**src/rtl/sys_mem_part_ptr_mngr.sv**
```systemverilog
// sys_mem_part_ptr_mngr
//   Per-agent running address pointer for system memory partitions. A burst
//   request (agent, length) is turned into one or more memory commands that
//   stay inside the agent's partition [start, end]. A burst that runs past the
//   end is split and continued from start, as often as needed.
//
// Ports
//   clk, rst_n        clock, asynchronous active-low reset
//   agent_id          partition table read index (registered, held per request)
//   mem_start_addr    partition start, valid LOOKUP_LAT cycles after agent_id
//   mem_end_addr      partition end (inclusive); end < start means single word
//   part_sync         pulse: table reprogrammed, invalidate all pointers
//   req_*             burst request handshake (req_len = 0 is accepted, no cmd)
//   cmd_*             memory command handshake; cmd_len >= 1, cmd_last on the
//                     final command of a request
module sys_mem_part_ptr_mngr #(
  parameter int MEM_ADDR_W = 27,
  parameter int NUM_AGENTS = 2,
  parameter int LEN_W      = 8,
  parameter int LOOKUP_LAT = 2,
  parameter int AGENT_ID_W = $clog2(NUM_AGENTS)
) (
  input  logic                  clk,
  input  logic                  rst_n,
  output logic [AGENT_ID_W-1:0] agent_id,
  input  logic [MEM_ADDR_W-1:0] mem_start_addr,
  input  logic [MEM_ADDR_W-1:0] mem_end_addr,
  input  logic                  part_sync,
  input  logic                  req_valid,
  output logic                  req_ready,
  input  logic [AGENT_ID_W-1:0] req_agent_id,
  input  logic [LEN_W-1:0]      req_len,
  output logic                  cmd_valid,
  input  logic                  cmd_ready,
  output logic [MEM_ADDR_W-1:0] cmd_addr,
  output logic [LEN_W-1:0]      cmd_len,
  output logic [AGENT_ID_W-1:0] cmd_agent_id,
  output logic                  cmd_last
);

  localparam int CNT_W = $clog2(LOOKUP_LAT + 2);

  typedef enum logic [1:0] {IDLE, LOOKUP, SETUP, ISSUE} state_e;

  state_e                                  state_q, state_d;
  logic [CNT_W-1:0]                        cnt_q, cnt_d;
  logic [AGENT_ID_W-1:0]                   aid_q, aid_d;
  logic [LEN_W-1:0]                        rem_q, rem_d;
  logic [MEM_ADDR_W-1:0]                   s_q, s_d, e_q, e_d;
  logic [MEM_ADDR_W-1:0]                   cur_q, cur_d;
  logic                                    pvld_q, pvld_d;
  logic [NUM_AGENTS-1:0][MEM_ADDR_W-1:0]   ptr_q, ptr_d;
  logic [NUM_AGENTS-1:0]                   vld_q, vld_d;
  logic                                    req_ready_q, req_ready_d;
  logic                                    cmd_valid_q, cmd_valid_d;
  logic [MEM_ADDR_W-1:0]                   cmd_addr_q, cmd_addr_d;
  logic [LEN_W-1:0]                        cmd_len_q, cmd_len_d;
  logic                                    cmd_last_q, cmd_last_d;

  logic [MEM_ADDR_W:0]                     nxt;
  logic [MEM_ADDR_W-1:0]                   p_sel;
  logic [LEN_W-1:0]                        seg, rem_n;

  // min(r, e-p+1); p is always within [s, e] so the span is at least 1.
  function automatic logic [LEN_W-1:0] seg_len(input logic [MEM_ADDR_W-1:0] p,
                                               input logic [MEM_ADDR_W-1:0] e,
                                               input logic [LEN_W-1:0]      r);
    logic [MEM_ADDR_W:0] span, rx;
    span = {1'b0, e} - {1'b0, p} + 1'b1;
    rx   = (MEM_ADDR_W+1)'(r);
    return (rx <= span) ? r : LEN_W'(span);
  endfunction

  always_comb begin
    state_d     = state_q;
    cnt_d       = cnt_q;
    aid_d       = aid_q;
    rem_d       = rem_q;
    s_d         = s_q;
    e_d         = e_q;
    cur_d       = cur_q;
    pvld_d      = pvld_q;
    ptr_d       = ptr_q;
    vld_d       = vld_q;
    req_ready_d = req_ready_q;
    cmd_valid_d = cmd_valid_q;
    cmd_addr_d  = cmd_addr_q;
    cmd_len_d   = cmd_len_q;
    cmd_last_d  = cmd_last_q;
    nxt         = '0;
    p_sel       = '0;
    seg         = '0;
    rem_n       = '0;

    // Clear first so pointer writes of an in-flight request below win.
    if (part_sync) vld_d = '0;

    unique case (state_q)
      IDLE: begin
        req_ready_d = 1'b1;
        if (req_valid && req_ready_q && (req_len != '0)) begin
          aid_d       = req_agent_id;
          rem_d       = req_len;
          cnt_d       = '0;
          // Snapshot the pointer now so a later part_sync only hits the
          // next request, not this one.
          cur_d       = ptr_q[req_agent_id];
          pvld_d      = vld_q[req_agent_id] & ~part_sync;
          req_ready_d = 1'b0;
          state_d     = LOOKUP;
        end
      end

      LOOKUP: begin
        if (cnt_q == CNT_W'(LOOKUP_LAT)) begin
          s_d     = mem_start_addr;
          e_d     = (mem_end_addr < mem_start_addr) ? mem_start_addr : mem_end_addr;
          state_d = SETUP;
        end else begin
          cnt_d = cnt_q + 1'b1;
        end
      end

      SETUP: begin
        p_sel          = (pvld_q && (cur_q >= s_q) && (cur_q <= e_q)) ? cur_q : s_q;
        seg            = seg_len(p_sel, e_q, rem_q);
        cur_d          = p_sel;
        ptr_d[aid_q]   = p_sel;
        vld_d[aid_q]   = 1'b1;
        cmd_valid_d    = 1'b1;
        cmd_addr_d     = p_sel;
        cmd_len_d      = seg;
        cmd_last_d     = (seg == rem_q);
        state_d        = ISSUE;
      end

      ISSUE: begin
        if (cmd_valid_q && cmd_ready) begin
          // Widened add: ptr+len can exceed the top of the address space.
          nxt          = {1'b0, cur_q} + (MEM_ADDR_W+1)'(cmd_len_q);
          p_sel        = (nxt > {1'b0, e_q}) ? s_q : nxt[MEM_ADDR_W-1:0];
          rem_n        = rem_q - cmd_len_q;
          rem_d        = rem_n;
          cur_d        = p_sel;
          ptr_d[aid_q] = p_sel;
          vld_d[aid_q] = 1'b1;
          if (rem_n == '0) begin
            cmd_valid_d = 1'b0;
            cmd_last_d  = 1'b0;
            req_ready_d = 1'b1;
            state_d     = IDLE;
          end else begin
            seg        = seg_len(p_sel, e_q, rem_n);
            cmd_addr_d = p_sel;
            cmd_len_d  = seg;
            cmd_last_d = (seg == rem_n);
          end
        end
      end

      default: state_d = IDLE;
    endcase
  end

  always_ff @(posedge clk or negedge rst_n) begin
    if (!rst_n) begin
      state_q     <= IDLE;
      cnt_q       <= '0;
      aid_q       <= '0;
      rem_q       <= '0;
      s_q         <= '0;
      e_q         <= '0;
      cur_q       <= '0;
      pvld_q      <= 1'b0;
      ptr_q       <= '0;
      vld_q       <= '0;
      req_ready_q <= 1'b0;
      cmd_valid_q <= 1'b0;
      cmd_addr_q  <= '0;
      cmd_len_q   <= '0;
      cmd_last_q  <= 1'b0;
    end else begin
      state_q     <= state_d;
      cnt_q       <= cnt_d;
      aid_q       <= aid_d;
      rem_q       <= rem_d;
      s_q         <= s_d;
      e_q         <= e_d;
      cur_q       <= cur_d;
      pvld_q      <= pvld_d;
      ptr_q       <= ptr_d;
      vld_q       <= vld_d;
      req_ready_q <= req_ready_d;
      cmd_valid_q <= cmd_valid_d;
      cmd_addr_q  <= cmd_addr_d;
      cmd_len_q   <= cmd_len_d;
      cmd_last_q  <= cmd_last_d;
    end
  end

  assign agent_id     = aid_q;
  assign cmd_agent_id = aid_q;
  assign req_ready    = req_ready_q;
  assign cmd_valid    = cmd_valid_q;
  assign cmd_addr     = cmd_addr_q;
  assign cmd_len      = cmd_len_q;
  assign cmd_last     = cmd_last_q;

endmodule
```
**config.mk**
```make
export PLATFORM = ihp-sg13g2
export DESIGN_NAME = sys_mem_part_ptr_mngr
export DESIGN_NICKNAME = d
export VERILOG_FILES = /design/src/rtl/sys_mem_part_ptr_mngr.sv
export SDC_FILE = /design/constraint.sdc
export NUM_CORES = 1
export LEC_CHECK = 0
export ABC_AREA = 1
export BUFFER_PORTS_ARGS = -buffer_cell sg13g2_buf_2
export CAP_MARGIN = 10
export CORE_MARGIN = 24
export CORE_UTILIZATION = 56
export DETAILED_ROUTE_END_ITERATION = 8
export PLACE_DENSITY = 0.75
export SYNTH_ARGS = -nofsm -noshare
export SYNTH_HDL_FRONTEND = slang
export SYNTH_SLANG_ARGS = --single-unit
```
**constraint.sdc**
```tcl
create_clock -name clk -period 6.35 [get_ports clk]
set_clock_uncertainty 0.05 [all_clocks]
set_input_delay 1.27 -clock clk [delete_from_list [all_inputs] [get_ports clk]]
set_output_delay 1.27 -clock clk [all_outputs]
set_load 0.05 [all_outputs]
```
==> impl_metrics.yaml, run 1 <==
cells_and_area:
  diodes: 0
  design_area_um2: 31300
  final_cells: 2578
  nNetsFinal: 2645
  area_growth_pct: 6.80
  layout-drive-gt1-share_pct: 10.5
timing:
  hold_viol: 0
  final.min_clock_period_ns: 5.90
  worst_pin_slew_ns: 0.440
  setup_viol: 0
  fin_hold_ws_ns: 0.244
  tns_ns: 0
  maxSlewViolCount: 0
  drv_fanout: 1
  maxSlewHeadroom_pct: 82.5
  max_freq_ghz: 0.170
  post-route-period-util_pct: 92.9
routing:
  vias: 16200
  initialDrtViolationCount: 974
  viasPerCell: 6.29
  wl_mm: 69.0
  routedWlPerCell_um: 26.7
  drt-pass1-iter-count: 5
  final_antenna_net_count: 0
  remaining_drc_errors: 0
critical_path:
  cp_max_fo: 8
  crit_type: "flip-flop to flip-flop"
  cp-startpoint: "cmd_len[3]$_DFFE_PN0P_"
  worstSetupEndpointType: "flip-flop"
  critPathBufInv: 8
  cp-endpoint: "cmd_len[7]$_DFFE_PN0P_"
  reg2reg_from: "cmd_len[3]$_DFFE_PN0P_"
  reg2reg_slack_ns: 0.45
  cp_common_cell: "nand2_2"
  cp-start-kind: "flip-flop"
  rr_worst_depth: 59
  cpMaxStageDelayCell: "dfrbpq_1"
  arrival_ns: 6.10
  cpPeakStageDelay_ns: 0.27
  cp_top_family: "simple AND/OR/NAND/NOR gates"
  regToRegEndpoint: "cmd_len[7]$_DFFE_PN0P_"
  crit_required_ns: 6.55
  crit_cells: 59
placed_design:
  gp_congestion: 0.519
  placed_cell_area_um2: 29500
  io_buffers: 107
  dp_hpwl_mm: 56.6
  placed_cells: 2502
worst_hold_path:
  hold_path.class: "flip-flop to flip-flop"
yosys:
  synth_flop_cell: "dfrbpq_1"
  syn_inst: 2439
  synth.top_cell.area_share_pct: 31.6
  synth_cell_types: 37
  avgSynthCellArea_um2: 12.0
  yosys-top-cells-count: "nand2_1, inv_1, nor2_1, o21ai_1, a21oi_1"
  ys_ff_latch: 189
  netlist_area_um2: 29300
  yosysSeqAreaShare_pct: 31.6
  yosysWarnings: 1
  yosysMostFrequentCell: "nand2_1"
  synth_top_area_cell: "dfrbpq_1"
  syn_nets: 2507
  yosys-top-cells-area: "dfrbpq_1, nand2_1, o21ai_1"
grt:
  antenna_found_initial: 0
  grt_overflow_total: 0
  grt_pass1_wl_mm: 106
  grt.total_usage_pct: 11.6
  grt_pass1_vias: 15700
  grt_max_degree: 17
job:
  drv_cap: 0
floorplan:
  taps: 0
  core-area_um2: 51000
  boundaryPins: 108
  die_w_um: 277
  rows: 59
  die_h_um: 277
  start_util_pct: 57.5
  fp.dieArea_um2: 76600
cts:
  clockBufferDepth: 3
  cts_tree: "done"
  hold_buffers: 0
  clk_latency_ns: 0.38
  numCtsBuffers: 49
  root_buffer: "buf_8"
  numClockSinks: 189
  path_clk_slew_ns: 0.03
  htree_levels: 5
run_status:
  run_status: "finished with violations"
  violations: "fanout limit"
cell type report:
cell class                      count  area [um^2]
Multi-Input combinational cell   1737        16500
Inverter                          334         1850
Timing Repair Buffer              266         2150
Fill cell                        2827        19700
Clock inverter                      3         16.3
Clock buffer                       49         1500
Sequential cell                   189         9260
tightest hold or removal path, stage by stage, from the launching register on:
cell and delay (ns):
dfrbpq_1 0.16, inv_1 0.04, a21oi_1 0.06
stage by stage:
| stage | util (%) | worst slack (ns) |
|---|---|---|
| after floorplan | - | 1.51 |
| after CTS | 61.0 | 0.0814 |
| after global routing | 61.4 | -0.0206 |
| final | 61.4 | 0.453 |
| after detailed placement | 58.0 | 0.0173 |
| after global placement | 58.0 | 0.0993 |
logic make-up (layout without fill, tap and decap cells):
group           count (synthesis)  after routing  share of synthesized area (%)
mux                            55             55                           3.41
compound gates                548            548                           17.8
buf+inv                       513            652                           12.1
simple gates                  978            978                           27.4
xor+xnor                      156            156                           7.73
flops                         189            189                           31.6
registers in the layout, summed over array words and instances (netlist names), 2 cells and up:
register  cells
s_q          27
vld_q         2
e_q          27
cmd_len       8
ptr_q        54
cur_q        27
rem_q         8
cmd_addr     27
state_q       2
cnt_q         2
worst min path at each step:
stage	from	endpoint	cells past startpoint
floorplan	s_q[12]$_DFFE_PN0P_	s_q[12]$_DFFE_PN0P_	2
global placement	ptr_q[15]$_DFFE_PN0P_	ptr_q[15]$_DFFE_PN0P_	2
detailed placement	ptr_q[18]$_DFFE_PN0P_	ptr_q[18]$_DFFE_PN0P_	2
CTS	ptr_q[26]$_DFFE_PN0P_	ptr_q[26]$_DFFE_PN0P_	2
global route	ptr_q[18]$_DFFE_PN0P_	ptr_q[18]$_DFFE_PN0P_	2
finish	ptr_q[18]$_DFFE_PN0P_	ptr_q[18]$_DFFE_PN0P_	2
layout by cell type, fill, tap and decap left out, drive strengths merged:
master,n
nor3,18
a221oi,8
xor2,29
buf,315
xnor2,127
nor4,19
a21o,11
and3,3
nand2b,33
or2,3
nand2,418
mux2,55
inv,337
a21oi,197
nor2,288
or4,1
nand3b,8
nor2b,35
dfrbpq,189
nand3,106
a22oi,64
nand4,14
o21ai,268
and2,32
layer usage:
layer | track usage, % | wire length [um] | vias up
Metal1 | - | - | 8235
Metal2 | 27.1 | 32500 | 7301
Metal3 | 18.8 | 30600 | 675
Metal4 | 1.26 | 5640 | 15
Metal5 | 0.0673 | 182 | -
repair_timing:
action | CTS | global route
setup buffers | 1 | 23
endpoints found under the hold margin | 0 | 0
pin swaps | 1 | 10
endpoints found under the setup margin | 2 | 9
resized for setup | 0 | 10
Power of run 1 is left out: the tool's default activity adds up to more than one toggle a clock period on the data nets, which glitch-free logic cannot reach.
==> inputs of run 2 (changes only) <==
==> constraint.sdc (replaced) <==
create_clock -name clk -period 7.3 [get_ports clk]
set_clock_uncertainty 0.05 [all_clocks]
set_input_delay 1.46 -clock clk [delete_from_list [all_inputs] [get_ports clk]]
set_output_delay 1.46 -clock clk [all_outputs]
set_load 0.05 [all_outputs]
==> impl_metrics.yaml, run 2 (synthesis gave the netlist of run 1 again) <==
grt:
  grt_overflow_total: 0
  antenna_found_initial: 0
  grt_pass1_vias: 15500
  use_metal4_pct: 0.771
  metal2_usage_pct: 27.4
  grt_pass1_wl_mm: 104
  top_usage_layer: "Metal2"
  grt.total_usage_pct: 11.4
  metal3_usage_pct: 18.4
  grt_max_degree: 17
cells_and_area:
  final_cells: 2544
  nFillCells: 2910
  final_common_cell: "nand2_1"
  nNetsFinal: 2611
  largest_reg_flops: 54
  layout_common_cells: "nand2_1, inv_1, nor2_1, o21ai_1, a21oi_1"
  largest_register: "ptr_q"
  diodes: 0
  layout-drive-gt1-share_pct: 10.0
  area_growth_pct: 5.80
critical_path:
  cpPeakStageDelay_ns: 0.38
  cp_common_cell: "nand2_2"
  regToRegEndpoint: "cmd_len[3]$_DFFE_PN0P_"
  cp-start-kind: "flip-flop"
  cpMaxStageDelayCell: "nand4_1"
  worstSetupEndpointType: "flip-flop"
  cp_max_fo: 8
  cp-endpoint: "cmd_len[3]$_DFFE_PN0P_"
  crit_required_ns: 7.50
  reg2reg_slack_ns: 0.72
  cp-startpoint: "cmd_len[0]$_DFFE_PN0P_"
  arrival_ns: 6.78
  reg2reg_from: "cmd_len[0]$_DFFE_PN0P_"
  rr_worst_depth: 52
  crit_type: "flip-flop to flip-flop"
placed_design:
  gp_congestion: 0.537
  dp_hpwl_mm: 55.4
  placed_cells: 2492
  io_buffers: 107
floorplan:
  die_h_um: 277
  die_w_um: 277
  start_util_pct: 57.5
  taps: 0
  rows: 59
  boundaryPins: 108
  fp.dieArea_um2: 76600
  core-area_um2: 51000
timing:
  post-route-period-util_pct: 90.1
  max_freq_ghz: 0.152
  drv_fanout: 1
  final.min_clock_period_ns: 6.58
  maxSlewViolCount: 0
  maxSlewHeadroom_pct: 79.0
  setup_viol: 0
  tns_ns: 0
  hold_viol: 0
  fin_hold_ws_ns: 0.239
  worst_pin_slew_ns: 0.525
  rsz0062_at_grt: "no"
routing:
  routedWlPerCell_um: 26.5
  vias: 16200
  remaining_drc_errors: 0
  viasPerCell: 6.38
  wl_mm: 67.5
  initialDrtViolationCount: 1015
  drt-pass1-iter-count: 8
  final_antenna_net_count: 0
cts:
  htree_levels: 5
  hold_buffers: 0
  clockBufferDepth: 3
  cts_resized: 0
  cts_setup_buffers: 0
  numCtsBuffers: 49
  numClockSinks: 189
  path_clk_slew_ns: 0.03
  cts_tree: "done"
  root_buffer: "buf_8"
  clk_latency_ns: 0.38
run_status:
  run_status: "finished with violations"
  violations: "fanout limit"
job:
  drv_cap: 0
worst_hold_path:
  hold_path.class: "flip-flop to flip-flop"
run 2: changes by cell type in the layout (fill, tap and decap cells not counted), sizes merged:
cell / change
buf: -34
run 2: routing by layer:
| metal | wire length [um] | up-vias |
|---|---|---|
| Metal5 | 77 | - |
| Metal4 | 5030 | 8 |
| Metal3 | 30000 | 716 |
| Metal2 | 32400 | 7354 |
| Metal1 | - | 8155 |
run 2: worst min path at each step:
stage / from / endpoint / slack, ns / cells past startpoint
after floorplan: s_q[12]$_DFFE_PN0P_ / s_q[12]$_DFFE_PN0P_ / 0.22 / 2
after global placement: ptr_q[15]$_DFFE_PN0P_ / ptr_q[15]$_DFFE_PN0P_ / 0.23 / 2
after detailed placement: s_q[7]$_DFFE_PN0P_ / s_q[7]$_DFFE_PN0P_ / 0.23 / 2
after CTS: ptr_q[13]$_DFFE_PN0P_ / ptr_q[13]$_DFFE_PN0P_ / 0.24 / 2
after global routing: s_q[16]$_DFFE_PN0P_ / s_q[16]$_DFFE_PN0P_ / 0.26 / 2
final: ptr_q[8]$_DFFE_PN0P_ / ptr_q[8]$_DFFE_PN0P_ / 0.24 / 2
run 2: area by class of cell:
cell class | count | area (um^2) | share of cell area (%)
Multi-Input combinational cell | 1737 | 16500 | 53.2
Clock inverter | 3 | 16.3 | 0.0527
Timing Repair Buffer | 232 | 1880 | 6.06
Inverter | 334 | 1850 | 5.96
Clock buffer | 49 | 1500 | 4.85
Sequential cell | 189 | 9260 | 29.9
run 2: through the flow:
stage	instance area (um^2)	worst slack [ns]	util, %
after global placement	29500	1.00	57.8
after floorplan	29300	2.46	-
final	31000	0.722	60.8
after detailed placement	29500	0.876	57.8
after CTS	31000	0.813	60.8
after global routing	31000	0.0201	60.8
run 2: worst max-delay path: cells and delay by family, from the launching register on:
family | cells | cell delay [ns]
AND/OR/NAND/NOR | 42 | 4.79
AO/OA/AOI/OAI | 7 | 0.81
flip-flops | 1 | 0.29
buffers and inverters | 2 | 0.28
XOR/XNOR | 1 | 0.22
Power of run 2 is left out for the same reason.
==> inputs of run 3 (changes only) <==
--- a/config.mk
+++ b/config.mk
@@ -7,11 +7,11 @@
 export LEC_CHECK = 0
 export ABC_AREA = 1
 export BUFFER_PORTS_ARGS = -buffer_cell sg13g2_buf_2
-export CAP_MARGIN = 10
 export CORE_MARGIN = 24
 export CORE_UTILIZATION = 56
 export DETAILED_ROUTE_END_ITERATION = 8
 export PLACE_DENSITY = 0.75
+export REMOVE_ABC_BUFFERS = 1
 export SYNTH_ARGS = -nofsm -noshare
 export SYNTH_HDL_FRONTEND = slang
 export SYNTH_SLANG_ARGS = --single-unit
==> impl_metrics.yaml, run 3 (synthesis gave the netlist of run 1 again) <==
critical_path:
  critPathBufInv: 6
  cp-start-kind: "flip-flop"
  crit_required_ns: 7.50
  cp_top_family: "simple AND/OR/NAND/NOR gates"
  cpMaxStageDelayCell: "nand4_1"
  worstSetupEndpointType: "flip-flop"
  arrival_ns: 6.57
  crit_type: "flip-flop to flip-flop"
  cpPeakStageDelay_ns: 0.31
  cp_max_fo: 8
timing:
  maxSlewViolCount: 0
  max_freq_ghz: 0.157
  post-route-period-util_pct: 87.2
  tns_ns: 0
  hold_viol: 0
  final.min_clock_period_ns: 6.36
  maxSlewHeadroom_pct: 81.5
  worst_pin_slew_ns: 0.465
  drv_fanout: 1
  rsz0062_at_grt: "no"
  setup_viol: 0
routing:
  metal4RoutedLength_mm: 4.30
  remaining_drc_errors: 0
  vias: 16200
  final_antenna_net_count: 0
  wl_mm: 66.0
  initialDrtViolationCount: 1024
  viasPerCell: 6.37
  wl_metal2_mm: 32.4
  drt-pass1-iter-count: 5
  routedWlPerCell_um: 25.9
  wl_metal3_mm: 29.2
worst_hold_path:
  hold_path.class: "flip-flop to flip-flop"
grt:
  grt.total_usage_pct: 11.2
  top_usage_layer: "Metal2"
  grt_pass1_wl_mm: 103
  grt_max_degree: 17
  antenna_found_initial: 0
  grt_pass1_vias: 15800
  metal2_usage_pct: 26.9
  metal3_usage_pct: 18.1
  use_metal4_pct: 0.699
  grt_overflow_total: 0
placed_design:
  io_buffers: 107
  gp_congestion: 0.520
  dp_hpwl_mm: 54.9
cells_and_area:
  largest_register: "ptr_q"
  multi_input_area_um2: 16500
  area_growth_pct: 5.92
  layout-drive-gt1-share_pct: 10.0
  largest_reg_flops: 54
  nNetsFinal: 2615
  diodes: 0
  seqCellArea_um2: 9260
  final_common_cell: "nand2_1"
  layout_common_cells: "nand2_1, inv_1, nor2_1, o21ai_1, a21oi_1"
  nFillCells: 2911
floorplan:
  start_util_pct: 57.5
  rows: 59
  die_h_um: 277
  die_w_um: 277
  core-area_um2: 51000
  taps: 0
  fp.dieArea_um2: 76600
  boundaryPins: 108
cts:
  clk_latency_ns: 0.38
  root_buffer: "buf_8"
  hold_buffers: 0
  path_clk_slew_ns: 0.03
  numClockSinks: 189
  cts_tree: "done"
  htree_levels: 5
  numCtsBuffers: 49
  clockBufferDepth: 3
run_status:
  violations: "fanout limit"
  run_status: "finished with violations"
job:
  drv_cap: 0
[run 3: cell count changes in the layout (fill, tap and decap cells not counted), sizes merged]
cell,delta
buf,+4
[run 3: repair_timing]
action,CTS,global route
endpoints found under the setup margin,0,6
resized for setup,0,0
setup buffers,0,4
endpoints found under the hold margin,0,0
[run 3: worst min-delay path: stages, from the launching register on]
cell	delay [ns]
dfrbpq_1	0.16
inv_1	0.04
a21oi_1	0.05
[run 3: layer usage]
| layer | share of wire [%] | up-vias |
|---|---|---|
| Metal1 | - | 8165 |
| Metal5 | 0.092 | - |
| Metal3 | 44 | 632 |
| Metal2 | 49 | 7427 |
| Metal4 | 6.5 | 10 |
[run 3: area by class of cell]
class,instances,share of cell area [%]
repair buffers,236,6.17
multi-input cells,1737,53.1
clock inverters,3,0.0526
flip-flops and latches,189,29.8
inverters,334,5.95
clock buffers,49,4.85
[run 3: stage by stage]
step | util [%] | hold WS (ns) | setup WS (ns) | cells | instance area [um^2]
floorplan | - | 0.218 | 2.01 | 2260 | 27600
global placement | 57.8 | 0.229 | 0.837 | 2492 | 29500
detailed placement | 57.8 | 0.234 | 0.774 | 2492 | 29500
CTS | 60.8 | 0.243 | 0.734 | 2544 | 31000
global route | 60.9 | 0.254 | 0.356 | 2548 | 31000
finish | 60.9 | 0.241 | 0.938 | 2548 | 31000
[run 3: final timing paths]
kind / startpoint / to / slack (ns) / cells after the start
worst max-delay path: cmd_len[0]$_DFFE_PN0P_ / cmd_len[5]$_DFFE_PN0P_ / 0.94 / 52
worst min-delay path: ptr_q[6]$_DFFE_PN0P_ / ptr_q[6]$_DFFE_PN0P_ / 0.24 / 2
worst max register to register: cmd_len[0]$_DFFE_PN0P_ / cmd_len[5]$_DFFE_PN0P_ / 0.94 / 52
worst min register to register: ptr_q[6]$_DFFE_PN0P_ / ptr_q[6]$_DFFE_PN0P_ / 0.24 / 2
max in group asynchronous: rst_n / ptr_q[7]$_DFFE_PN0P_ / 4.34 / 7
min in group asynchronous: rst_n / s_q[4]$_DFFE_PN0P_ / 1.28 / 1
Power of run 3 is left out for the same reason.
